--- config.mk ---
export PLATFORM = asap7
export DESIGN_NAME = bin2bcd_seq_flat
export DESIGN_NICKNAME = d
export VERILOG_FILES = /design/src/rtl/bin2bcd_seq_if.sv /design/src/rtl/bin2bcd_seq.sv /design/src/flat_wrapper.sv
export SDC_FILE = /design/constraint.sdc
export NUM_CORES = 1
export LEC_CHECK = 0
export ABC_AREA = 1
export ABC_CLOCK_PERIOD_IN_PS = 305
export BUFFER_PORTS_ARGS = -buffer_cell BUFx2_ASAP7_75t_R
export CELL_PAD_IN_SITES_DETAIL_PLACEMENT = 0
export CELL_PAD_IN_SITES_GLOBAL_PLACEMENT = 1
export CORE_MARGIN = 0.75
export CORE_UTILIZATION = 40
export CORNER = TC
export DETAILED_ROUTE_END_ITERATION = 7
export HOLD_SLACK_MARGIN = 2.0
export PLACE_DENSITY_LB_ADDON = 0.1
export SKIP_LAST_GASP = 1
export SLEW_MARGIN = 40
export SYNTH_ARGS = -nofsm -noshare
export SYNTH_HDL_FRONTEND = slang
export SYNTH_SLANG_ARGS = --single-unit
export TNS_END_PERCENT = 30
--- constraint.sdc ---
# times in ps, capacitances in fF
create_clock -name clk -period 305 [get_ports clk]
set_clock_uncertainty 10 [all_clocks]
set_input_delay 15.25 -clock clk [delete_from_list [all_inputs] [get_ports clk]]
set_output_delay 15.25 -clock clk [all_outputs]
set_load 2 [all_outputs]
--- src/rtl/bin2bcd_seq_if.sv ---
// rtl/bin2bcd_seq_if.sv - start/busy/done conversion bus for the sequential binary-to-BCD converter
interface bin2bcd_seq_if #(
    parameter int DATA_W = 20,
    parameter int DIGITS = 6
) ();
    logic                  start;
    logic [DATA_W-1:0]     data;
    logic                  busy;
    logic                  done;
    logic [4*DIGITS-1:0]   bcd;
    logic                  ovf;
    logic [DIGITS-1:0]     lz_mask;

    modport master (
        output start, data,
        input  busy, done, bcd, ovf, lz_mask
    );

    modport slave (
        input  start, data,
        output busy, done, bcd, ovf, lz_mask
    );
endinterface

--- src/rtl/bin2bcd_seq.sv ---
// rtl/bin2bcd_seq.sv - parametrised shift-and-add-3 binary-to-BCD converter, one bit per clock
module bin2bcd_seq #(
    parameter int DATA_W = 20,
    parameter int DIGITS = 6
) (
    input  logic          clk,
    input  logic          rst,
    bin2bcd_seq_if.slave  bus
);
    localparam int BCD_W = 4 * DIGITS;
    localparam int SR_W  = BCD_W + DATA_W;
    localparam int CNT_W = $clog2(DATA_W + 1);

    typedef enum logic {IDLE, CONV} state_t;

    state_t             state, state_nxt;
    logic [SR_W-1:0]    sr, sr_adj, sr_shift;
    logic [CNT_W-1:0]   cnt;
    logic               sticky;
    logic               last_iter;
    logic               ovf_final;
    logic [BCD_W-1:0]   bcd_final;
    logic [DIGITS-1:0]  lz_final;
    logic               all_zero;

    logic               busy_q, done_q, ovf_q;
    logic [BCD_W-1:0]   bcd_q;
    logic [DIGITS-1:0]  lz_q;

    assign last_iter = (cnt == CNT_W'(DATA_W - 1));

    always_ff @(posedge clk or posedge rst) begin
        if (rst) state <= IDLE;
        else     state <= state_nxt;
    end

    always_comb begin
        state_nxt = state;
        case (state)
            IDLE:    if (bus.start) state_nxt = CONV;
            CONV:    if (last_iter) state_nxt = IDLE;
            default: state_nxt = IDLE;
        endcase
    end

    // One iteration: adjust every digit >= 5, then shift the whole {bcd, bin} register.
    always_comb begin
        sr_adj = sr;
        for (int d = 0; d < DIGITS; d++) begin
            if (sr[DATA_W + 4*d +: 4] >= 4'd5)
                sr_adj[DATA_W + 4*d +: 4] = sr[DATA_W + 4*d +: 4] + 4'd3;
        end
        sr_shift  = {sr_adj[SR_W-2:0], 1'b0};
        ovf_final = sticky | sr_adj[SR_W-1];
        bcd_final = ovf_final ? {DIGITS{4'h9}} : sr_shift[SR_W-1:DATA_W];

        // Units digit is never blanked so a zero result still shows "0".
        lz_final = '0;
        all_zero = 1'b1;
        for (int i = DIGITS - 1; i >= 1; i--) begin
            all_zero    = all_zero & (bcd_final[4*i +: 4] == 4'd0);
            lz_final[i] = all_zero;
        end
    end

    always_ff @(posedge clk or posedge rst) begin
        if (rst) begin
            sr     <= '0;
            cnt    <= '0;
            sticky <= 1'b0;
            busy_q <= 1'b0;
            done_q <= 1'b0;
            bcd_q  <= '0;
            ovf_q  <= 1'b0;
            lz_q   <= '0;
        end else begin
            done_q <= 1'b0;
            case (state)
                IDLE: begin
                    if (bus.start) begin
                        sr     <= {{BCD_W{1'b0}}, bus.data};
                        cnt    <= '0;
                        sticky <= 1'b0;
                        busy_q <= 1'b1;
                    end
                end
                CONV: begin
                    sr     <= sr_shift;
                    cnt    <= cnt + CNT_W'(1);
                    sticky <= ovf_final;
                    if (last_iter) begin
                        bcd_q  <= bcd_final;
                        ovf_q  <= ovf_final;
                        lz_q   <= lz_final;
                        done_q <= 1'b1;
                        busy_q <= 1'b0;
                    end
                end
                default: ;
            endcase
        end
    end

    assign bus.busy    = busy_q;
    assign bus.done    = done_q;
    assign bus.bcd     = bcd_q;
    assign bus.ovf     = ovf_q;
    assign bus.lz_mask = lz_q;
endmodule
--- src/flat_wrapper.sv ---
// flat-port wrapper written by rule: the top's interface ports become plain ports
module bin2bcd_seq_flat 
#(
    parameter int DATA_W = 20,
    parameter int DIGITS = 6
)
  (clk, rst, bus_start, bus_data, bus_busy, bus_done, bus_bcd, bus_ovf, bus_lz_mask);
  bin2bcd_seq_if #(.DATA_W(DATA_W), .DIGITS(DIGITS)) bus_i ();
  input  logic clk;
  input  logic rst;
  input wire logic [$bits(bus_i.start)-1:0] bus_start;
  input wire logic [$bits(bus_i.data)-1:0] bus_data;
  output wire logic [$bits(bus_i.busy)-1:0] bus_busy;
  output wire logic [$bits(bus_i.done)-1:0] bus_done;
  output wire logic [$bits(bus_i.bcd)-1:0] bus_bcd;
  output wire logic [$bits(bus_i.ovf)-1:0] bus_ovf;
  output wire logic [$bits(bus_i.lz_mask)-1:0] bus_lz_mask;
  assign bus_i.start = bus_start;
  assign bus_i.data = bus_data;
  assign bus_busy = bus_i.busy;
  assign bus_done = bus_i.done;
  assign bus_bcd = bus_i.bcd;
  assign bus_ovf = bus_i.ovf;
  assign bus_lz_mask = bus_i.lz_mask;
  bin2bcd_seq #(.DATA_W(DATA_W), .DIGITS(DIGITS)) u_core (.clk(clk), .rst(rst), .bus(bus_i));
endmodule
==> run metrics, run 1 <==
crit-path max FO 5; CP Cell Sequence NAND2x2, AOI21x1, OAI21x1, NOR2x1, NAND3x1, NOR2x1, NAND3x1, OAI21x1; Worst-path clk slew around 24 ps; proportion of layout cells with a drive suffix above 1 0.276; CP Capture Type register; CP peak stage delay 87 ps; dominant cells by area after synthesis DFFASRHQNx1 (53%), AO22x1 (11%), INVx1 (7.0%); CP Class reg2reg; Die Span X 13.7 um; Pre-antenna DRT Iters 3; DP Area just under 70 um^2; worst setup path end u_core.bus.lz_mask[2]; antenna cells 0; crit share post-route 0.952; Clock Path Buffers 2; Max Fclk approximately 3400 MHz; synth cell count leaders INVx1 (95), DFFASRHQNx1 (83), AO22x1 (49), AO21x1 (32), NOR2x1 (21); Final min period ~290 ps; Setup TNS 0 ps; synthesized flop and latch total between 80 and 90; Worst slew margin 0.617; Final Hold Violating Endpoints 0; clk sink count 83; CP startpoint u_core.sr[41]; P&R area growth vs syn 25.7%; largest net degree at the start of global routing 61; first-pass GRT wire length between 1.5 and 2 mm; Pleak between 40 and 50 nW; count of final setup violators 0; reg2reg start u_core.sr[41]; CTS tree done; Placer Congestion ~0.53; chip height between 10 and 15 um; Worst-Margin Slew roughly 120 ps; run status completed; GRT M2 Usage 0.184; CORE AREA around 140 um^2; I/O Buffers 54; Cells after Synth between 300 and 400; grt total ovfl 0; Max Slew Vio Count 0; pwr dens between 15,000 and 20,000 mW/mm^2; DR vias/cell 6.09; arrival time at the worst endpoint roughly 340 ps; via count ~4,000; R2R Path End u_core.bus.lz_mask[2]; Yosys top cell area share 0.529; Avg WL per Cell ~1.7 um; asr flop ratio synth 1.00; Hold/Removal Path Class in2reg; row cnt between 40 and 50; Cell variety after synth 30; Clock Latency Late Sink around 64 ps; area leader, netlist DFFASRHQNx1; H-tree Lvls 3; fin nets 603; most frequent cell after synthesis INVx1; Seq/Total Area, Yosys 0.529; peak supply drop 0.00453 V; Initial DRC Count 85; M4 Resource Use GR 0.0186; GRT Max-Usage Layer M2; WL final 1.13 mm; M3 Resource Use GR 0.144; Post-DRT Antenna Nets 0; Initial Utilization 0.412; max-cap viol count 0; Design Area, Final 74.8 um^2; total global-route track usage 0.0765; Hold Slack a little under 8 ps; Ports 56; vias in the first global route slightly below 4,000; Max stage delay cell, worst path DFFASRHQNx1; # DRC 0; Root Buffer BUFx4; post-synthesis cell area 59.5 um^2; CP Launch Type register; setup slack, reg-to-reg approximately 15 ps; Req. time, crit path ~350 ps; Die Area around 190 um^2; RSZ-0062 raised after global routing no; average size of a mapped cell 0.152 um^2; total CTS buffers 9; Post-CTS Resized 0; HPWL after DPL about 780 um; Worst R2R Path Depth 8; Post-synth top flop DFFASRHQNx1; Synth warnings 1
==> where the power goes <==
group	internal (mW)	switching (mW)	total, mW	leakage (nW)
Clock	0.116	0.103	0.219	2.47
Sequential	0.461	0.0853	0.547	13.5
Combinational	0.328	0.392	0.720	31.1
==> cells by family after synthesis <==
logic type	count (synthesis)	synth area share
other	2	0.00147
and+or+nand+nor	54	0.0924
AOI/OAI and AO/OA	129	0.257
xor gates and xnor gates	9	0.0243
DFF	83	0.529
buffers and inverters	115	0.0954
==> placed cells by master, fill, tap and decap left out, types with 6 or more instances in the layout <==
master / netlist / routed
INVx1: 95 / 94
NOR2x1: 21 / 21
OAI22x1: 8 / 8
BUFx4: 0 / 9
AO21x1: 32 / 32
AOI22x1: 6 / 6
XOR2x2: 8 / 8
AND2x2: 7 / 7
OAI21x1: 13 / 13
BUFx3: 1 / 12
DFFASRHQNx1: 83 / 83
TIEHIx1: 1 / 83
AOI21x1: 7 / 7
AO22x1: 49 / 49
BUFx2: 16 / 100
NAND2x1: 11 / 11
OA21x2: 7 / 7
==> critical path, delay by kind of cell (launching register included) <==
kind               cells  cell delay [ps]
DFF                    1               87
AOI/OAI and AO/OA      3               66
and+or+nand+nor        5              121
==> sequential cells by signal (all words and copies together) (netlist names) <==
register / count
u_core.bus.bcd: 24
u_core.sr: 44
u_core.state: 1
u_core.bus.lz_mask: 5
u_core.cnt: 5
u_core.bus.busy: 1
u_core.bus.done: 1
u_core.sticky: 1
u_core.bus.ovf: 1
==> cell type report <==
class | instances | area, um^2
Tie cell | 84 | 3.67
Fill cell | 778 | 69.6
Inverter | 97 | 4.29
Multi-Input combinational cell | 192 | 22.2
Sequential cell | 83 | 31.5
Clock buffer | 15 | 1.92
Timing Repair Buffer | 113 | 8.62
Tap cell | 88 | 2.57
==> what timing repair did <==
item                                   4_1_cts  5_1_grt
hold buffers                                45        0
endpoints found under the hold margin       43        0
setup buffers                                0        1
setup endpoints to repair                    0        1
==> worst min path at each step <==
| stage | from | cells past startpoint | slack, ps | endpoint |
|---|---|---|---|---|
| 2_1_floorplan | bus_data[0] | 1 | 14 | u_core.sr[0] |
| 3_3_place_gp | bus_data[0] | 2 | 30 | u_core.sr[0] |
| 3_5_place_dp | bus_data[0] | 2 | 31 | u_core.sr[0] |
| 4_1_cts | bus_data[15] | 5 | 5 | u_core.sr[15] |
| 5_1_grt | bus_data[19] | 5 | 5 | u_core.sr[19] |
| 6_report | bus_start | 4 | 8 | u_core.sr[19] |
==> through the flow <==
| stage | utilization | std cells | setup slack [ps] | total power, mW |
|---|---|---|---|---|
| finish | 0.518 | 672 | 14.7 | 1.49 |
| detailed placement | 0.481 | 611 | 14.9 | 1.26 |
| CTS | 0.517 | 671 | 9.20 | 1.49 |
| global placement | 0.481 | 611 | 22.6 | 1.26 |
| floorplan | - | 474 | 27.6 | 1.14 |
| global route | 0.518 | 672 | 3.37 | 1.55 |
==> metal layers <==
metal | up-vias | wire length [um]
M1 | 1567 | -
M2 | 2292 | 485
M3 | 192 | 530
M4 | 40 | 72
M5 | 0 | 36
M6 | 0 | 0
M7 | - | 0
Power figures use the tool's default switching activity.
==> run 2, diff against run 1 <==
--- a/config.mk
+++ b/config.mk
@@ -8,7 +8,7 @@
 export ABC_AREA = 1
 export ABC_CLOCK_PERIOD_IN_PS = 305
 export BUFFER_PORTS_ARGS = -buffer_cell BUFx2_ASAP7_75t_R
-export CELL_PAD_IN_SITES_DETAIL_PLACEMENT = 0
+export CELL_PAD_IN_SITES_DETAIL_PLACEMENT = 1
 export CELL_PAD_IN_SITES_GLOBAL_PLACEMENT = 1
 export CORE_MARGIN = 0.75
 export CORE_UTILIZATION = 40
==> run 2 against run 1 <==
Final cell count increased by 0.15%; setup slack gained 1.7 ps; routed wire length increased by 7.0%; clock-buffer cell count shrank 2; core utilization is essentially flat; combinational power rose by 0.6%; non-clock buffer count unchanged; largest cell class unchanged.
==> run metrics, run 2 (same netlist as run 1, synthesis figures left out) <==
WP depth 8 (unchanged); proportion of layout cells with a drive suffix above 1 0.277 (+0.00124); Initial DRC Count 91 (+7.1%); total CTS buffers 9 (unchanged); Combinational Power Share 0.488 (+0.003); Max Slew Vio Count 0 (unchanged); H-tree Lvls 3 (unchanged); HPWL after DPL 830 um (+6.2%); DR vias/cell 6.08 (-0.15%); P&R area growth vs syn 25.6% (about the same); CTS tree done; Top reg by flops u_core.sr; arrival time at the worst endpoint 337 ps (about the same); Sequential Power Share 0.368 (about the same); NetSw 0.592 mW (+1.9%); largest net degree at the start of global routing 61 (unchanged); Worst Hold Depth 4 (unchanged); CP Launch Type register; Clock Path Buffers 2 (unchanged); Root Buffer BUFx4; max-cap viol count 0 (unchanged); row cnt 44 (unchanged); vias in the first global route 3,996 (+3.5%); run status completed; setup slack, reg-to-reg 16 ps (+2 ps); Pre-antenna DRT Iters 4 (+1); chip height 13.7 um (unchanged); Setup TNS 0 ps (unchanged); max FFs per register 44 (unchanged); pwr dens 19,900 mW/mm^2 (about the same); Final Hold Violating Endpoints 0 (unchanged); antenna cells 0 (unchanged); Worst-Margin Slew 120 ps (-2.58 ps); CP Class reg2reg; Pleak 46.9 nW (-0.31%); peak supply drop 0.00406 V (-10%); Crit path buffers/inverters 0 (unchanged); Design Area, Final 74.7 um^2 (about the same); Placer Congestion 0.530 (unchanged); reg2reg start u_core.sr[41]; crit-path max FO 5 (unchanged); Clock Latency Late Sink 65 ps (about the same); CORE AREA 144 um^2 (unchanged); # DRC 0 (unchanged); clock power share 0.144 (-0.004); I/O Buffers 54 (unchanged); most frequent cells in the layout BUFx2 (99), INVx1 (94), DFFASRHQNx1 (83), TIEHIx1 (83), AO22x1 (49); Ports 56 (unchanged); Worst slew margin 0.626 (+0.00807); Final min period 289 ps (-1.65 ps); clk sink count 83 (unchanged); switch share 0.399 (+0.00799); CP peak stage delay 87 ps (about the same); Worst Hold End u_core.sr[19]; Initial Utilization 0.412 (unchanged); Avg WL per Cell 1.79 um (+6.9%); CP Capture Type register; DP Area 69.4 um^2 (unchanged); Die Area 187 um^2 (unchanged); WL final 1.20 mm (+7.0%); Worst R2R Path Depth 8 (unchanged); count of final setup violators 0 (unchanged); Hold/Removal Path Class in2reg; cell-internal power 0.893 mW (-1.4%); Worst-path clk slew 25 ps (about the same); via count 4,091 (unchanged); Pwr Total 1.48 mW (-0.13%); Hold Crit Start bus_start; Die Span X 13.7 um (unchanged); Req. time, crit path 354 ps (about the same); Max stage delay cell, worst path DFFASRHQNx1; first-pass GRT wire length 1.99 mm (+7.8%); crit share post-route 0.947 (-0.00541); grt total ovfl 0 (unchanged); CP Cell Sequence NAND2x2, AOI21x1, OAI21x1, NOR2x1, NAND3x1, NOR2x1, NAND3x1, OAI21x1; fin nets 603 (unchanged); RSZ-0062 raised after global routing no; R2R Path End u_core.bus.lz_mask[2]; delay-heaviest family, CP simple AND/OR/NAND/NOR gates; Post-CTS Resized 0 (unchanged); commonest non-fill, non-tap cell in the layout BUFx2; final design utilization 0.518 (about the same); Post-DRT Antenna Nets 0 (unchanged); total global-route track usage 0.0826 (+0.00604); Max Fclk 3460 MHz (+0.57%)
run 2: cell count changes in the layout (fill, tap and decap cells not counted), sizes merged:
| cell | delta |
|---|---|
| INV | +3 |
| BUF | -2 |
run 2: power by group through the flow:
stage	logic (mW)	clock network, mW	registers (mW)
floorplan	0.595	0	0.548
detailed placement	0.710	0	0.560
CTS	0.721	0.217	0.552
finish	0.724	0.213	0.547
global route	0.770	0.227	0.556
global placement	0.702	0	0.558
run 2: worst min-delay path, cell delays in order:
cell and delay (ps):
BUFx2 15, NOR2x1 13, BUFx3 29, AO21x1 25
run 2: cell type report:
class / count / area [um^2]
Inverter: 97 / 4.29
Timing Repair Buffer: 113 / 8.62
Clock inverter: 3 / 0.219
Tie cell: 84 / 3.67
Clock buffer: 13 / 1.65
Sequential cell: 83 / 31.5
Tap cell: 88 / 2.57
Multi-Input combinational cell: 192 / 22.2
Fill cell: 992 / 69.6
run 2: per-stage QoR:
step	hold WS (ps)	worst slack (ps)	std cells
6_report	6.97	16.3	673
4_1_cts	5.51	8.75	672
3_3_place_gp	30.4	22.6	611
3_5_place_dp	30.7	14.3	611
5_1_grt	4.16	2.60	673
2_1_floorplan	13.7	27.6	474
run 2: how the worst max path moves through the flow:
stage	endpoint	startpoint
3_5_place_dp	u_core.bus.lz_mask[2]	u_core.sr[40]
4_1_cts	u_core.bus.lz_mask[2]	u_core.sr[40]
5_1_grt	u_core.bus.lz_mask[2]	u_core.sr[41]
3_3_place_gp	u_core.bus.lz_mask[2]	u_core.sr[40]
2_1_floorplan	u_core.bus.bcd[11]	u_core.sr[43]
6_report	u_core.bus.lz_mask[2]	u_core.sr[41]
run 2: what timing repair did:
item	4_1_cts	5_1_grt
hold buffers	45	0
hold endpoints to repair	43	0
setup endpoints to repair	0	2
setup buffers	0	1
run 2: layer usage:
metal / GRT usage / vias up / wire [um]
M2: 0.198 / 2306 / 513
M4: 0.0190 / 43 / 68
M6: 0 / 0 / 0
M7: 0 / - / 0
M5: 0.0286 / 0 / 37
M3: 0.160 / 174 / 585
M1: - / 1568 / -
==> run 3, diff against run 2 <==
--- a/config.mk
+++ b/config.mk
@@ -16,6 +16,7 @@
 export DETAILED_ROUTE_END_ITERATION = 7
 export HOLD_SLACK_MARGIN = 2.0
 export PLACE_DENSITY_LB_ADDON = 0.1
+export RECOVER_POWER = 100
 export SKIP_LAST_GASP = 1
 export SLEW_MARGIN = 40
 export SYNTH_ARGS = -nofsm -noshare
==> run 3 against run 2 <==
Flip-flop and latch count did not move; fmax fell by 0.35%; setup slack got worse by 1.0 ps; first-iteration DRC count rose by 26%; total power barely moved; final cell count did not move; design area fell by 0.33%.
==> run metrics, run 3 (same netlist as run 1, synthesis figures left out) <==
RSZ-0062 raised after global routing no; crit-path max FO 5 (unchanged); Initial Utilization 0.412 (unchanged); Max Fclk 3450 MHz (-0.35%); commonest non-fill, non-tap cell in the layout BUFx2; H-tree Lvls 3 (unchanged); antenna cells 0 (unchanged); reg2reg start u_core.sr[41]; largest net degree at the start of global routing 61 (unchanged); Post-CTS Resized 0 (unchanged); total CTS buffers 9 (unchanged); Setup TNS 0 ps (unchanged); Max stage delay cell, worst path DFFASRHQNx1; Hold/Removal Path Class in2reg; arrival time at the worst endpoint 338 ps (about the same); Initial DRC Count 115 (+26%); Post-Place Setup Slack 14.3 ps (unchanged); proportion of layout cells with a drive suffix above 1 0.274 (-0.00342); Top reg by flops u_core.sr; chip height 13.7 um (unchanged); vias in the first global route 3,996 (unchanged); max-cap viol count 0 (unchanged); Clock Latency Late Sink 65 ps (about the same); CP Cell Sequence NAND2x2, AOI21x1, OAI21x1, NOR2x1, NAND3x1, NOR2x1, NAND3x1, OAI21x1; placed insts 611 (unchanged); CP Class reg2reg; first-pass GRT wire length 1.99 mm (unchanged); via count 4,126 (+0.86%); CTS tree done; Root Buffer BUFx4; setup ws final 15.3 ps (-1.02 ps); fin nets 603 (unchanged); max FFs per register 44 (unchanged); pwr dens 19,900 mW/mm^2 (+0.25%); Final min period 290 ps (+1.02 ps); Final Hold Violating Endpoints 0 (unchanged); peak supply drop 0.00407 V (+0.15%); Worst Hold End u_core.state; P&R area growth vs syn 25.2%; CP peak stage delay 87 ps (about the same); M3 routed WL 589 um (+0.68%); Worst slew margin 0.148 (-0.477); Avg WL per Cell 1.80 um (+0.50%); R2R Path End u_core.bus.lz_mask[2]; setup slack, reg-to-reg 15 ps (about the same); Ports 56 (unchanged); Clock Path Buffers 2 (unchanged); wire length on M2 513 um (unchanged); total global-route track usage 0.0826 (unchanged); Post-DRT Antenna Nets 0 (unchanged); grt total ovfl 0 (unchanged); Hold Crit Start bus_start; DR vias/cell 6.13 (+0.86%); Pleak 46.2 nW (-1.5%); Max Slew Vio Count 0 (unchanged); HPWL after DPL 830 um (unchanged); M4 wire len 69 um (+1.5%); # DRC 0 (unchanged); crit share post-route 0.950 (+0.00334); Worst R2R Path Depth 8 (unchanged); I/O Buffers 54 (unchanged); Die Area 187 um^2 (unchanged); CP Launch Type register; CORE AREA 144 um^2 (unchanged); WL final 1.21 mm (+0.50%); Placer Congestion 0.530 (unchanged); most frequent cells in the layout BUFx2 (106), INVx1 (96), DFFASRHQNx1 (83), TIEHIx1 (83), AO22x1 (49); Worst-path clk slew 25 ps (about the same); non-filler cells, final 673 (unchanged); Pre-antenna DRT Iters 4 (unchanged); row cnt 44 (unchanged); count of final setup violators 0 (unchanged); Req. time, crit path 354 ps (about the same); clk sink count 83 (unchanged); Worst Hold Depth 4 (unchanged); Worst-Margin Slew 273 ps (+153 ps); Die Span X 13.7 um (unchanged); CP Capture Type register; run status completed
## run 3: cell count changes in the layout (fill, tap and decap cells not counted)
cell and delta:
INVx2 -2, INVx1 +2, BUFx10 -1, BUFx2 +7, BUFx3 -6
## run 3: metal layers
metal | track usage | part of all wire | vias to the layer above
M1 | - | - | 1568
M2 | 0.198 | 0.42 | 2343
M3 | 0.160 | 0.49 | 174
M4 | 0.0190 | 0.057 | 41
M5 | 0.0286 | 0.031 | 0
M6 | 0 | 0 | 0
M7 | 0 | 0 | -
## run 3: how the worst max path moves through the flow
stage	from	cells after the start	endpoint	slack, ps
CTS	u_core.sr[40]	8	u_core.bus.lz_mask[2]	9
finish	u_core.sr[41]	8	u_core.bus.lz_mask[2]	15
detailed placement	u_core.sr[40]	8	u_core.bus.lz_mask[2]	14
global placement	u_core.sr[40]	8	u_core.bus.lz_mask[2]	23
floorplan	u_core.sr[43]	6	u_core.bus.bcd[11]	28
global route	u_core.sr[41]	8	u_core.bus.lz_mask[2]	2
## run 3: where the power goes
group	switching, mW	total, mW	internal, mW
clock	0.110	0.213	0.103
sequential	0.0857	0.547	0.461
combinational	0.396	0.723	0.327
## run 3: layout make-up
class	count	area (um^2)
clock buffers	13	1.65
clock inverters	3	0.219
fillers	998	69.9
inverters	97	4.26
multi-input cells	192	22.2
flip-flops and latches	83	31.5
well taps	88	2.57
tie cells	84	3.67
repair buffers	113	8.40
## run 3: critical path: cells and delay by family (launching register included)
kind | cells | cell delay, ps
simple gates | 5 | 120
compound gates | 3 | 65
flops | 1 | 87
## run 3: repair_timing
item | 4_1_cts | 5_1_grt
setup endpoints to repair | 0 | 2
hold endpoints to repair | 43 | 0
setup buffers | 0 | 1
hold buffers | 45 | 0
## run 3: metrics by stage
stage / instance area (um^2) / total power, mW / util / hold WS (ps)
2_1_floorplan: 63.1 / 1.14 / - / 13.7
3_5_place_dp: 69.4 / 1.27 / 0.481 / 30.7
6_report: 74.5 / 1.48 / 0.516 / 7.75
5_1_grt: 74.5 / 1.55 / 0.516 / 4.16
4_1_cts: 74.6 / 1.49 / 0.517 / 5.51
3_3_place_gp: 69.4 / 1.26 / 0.481 / 30.4
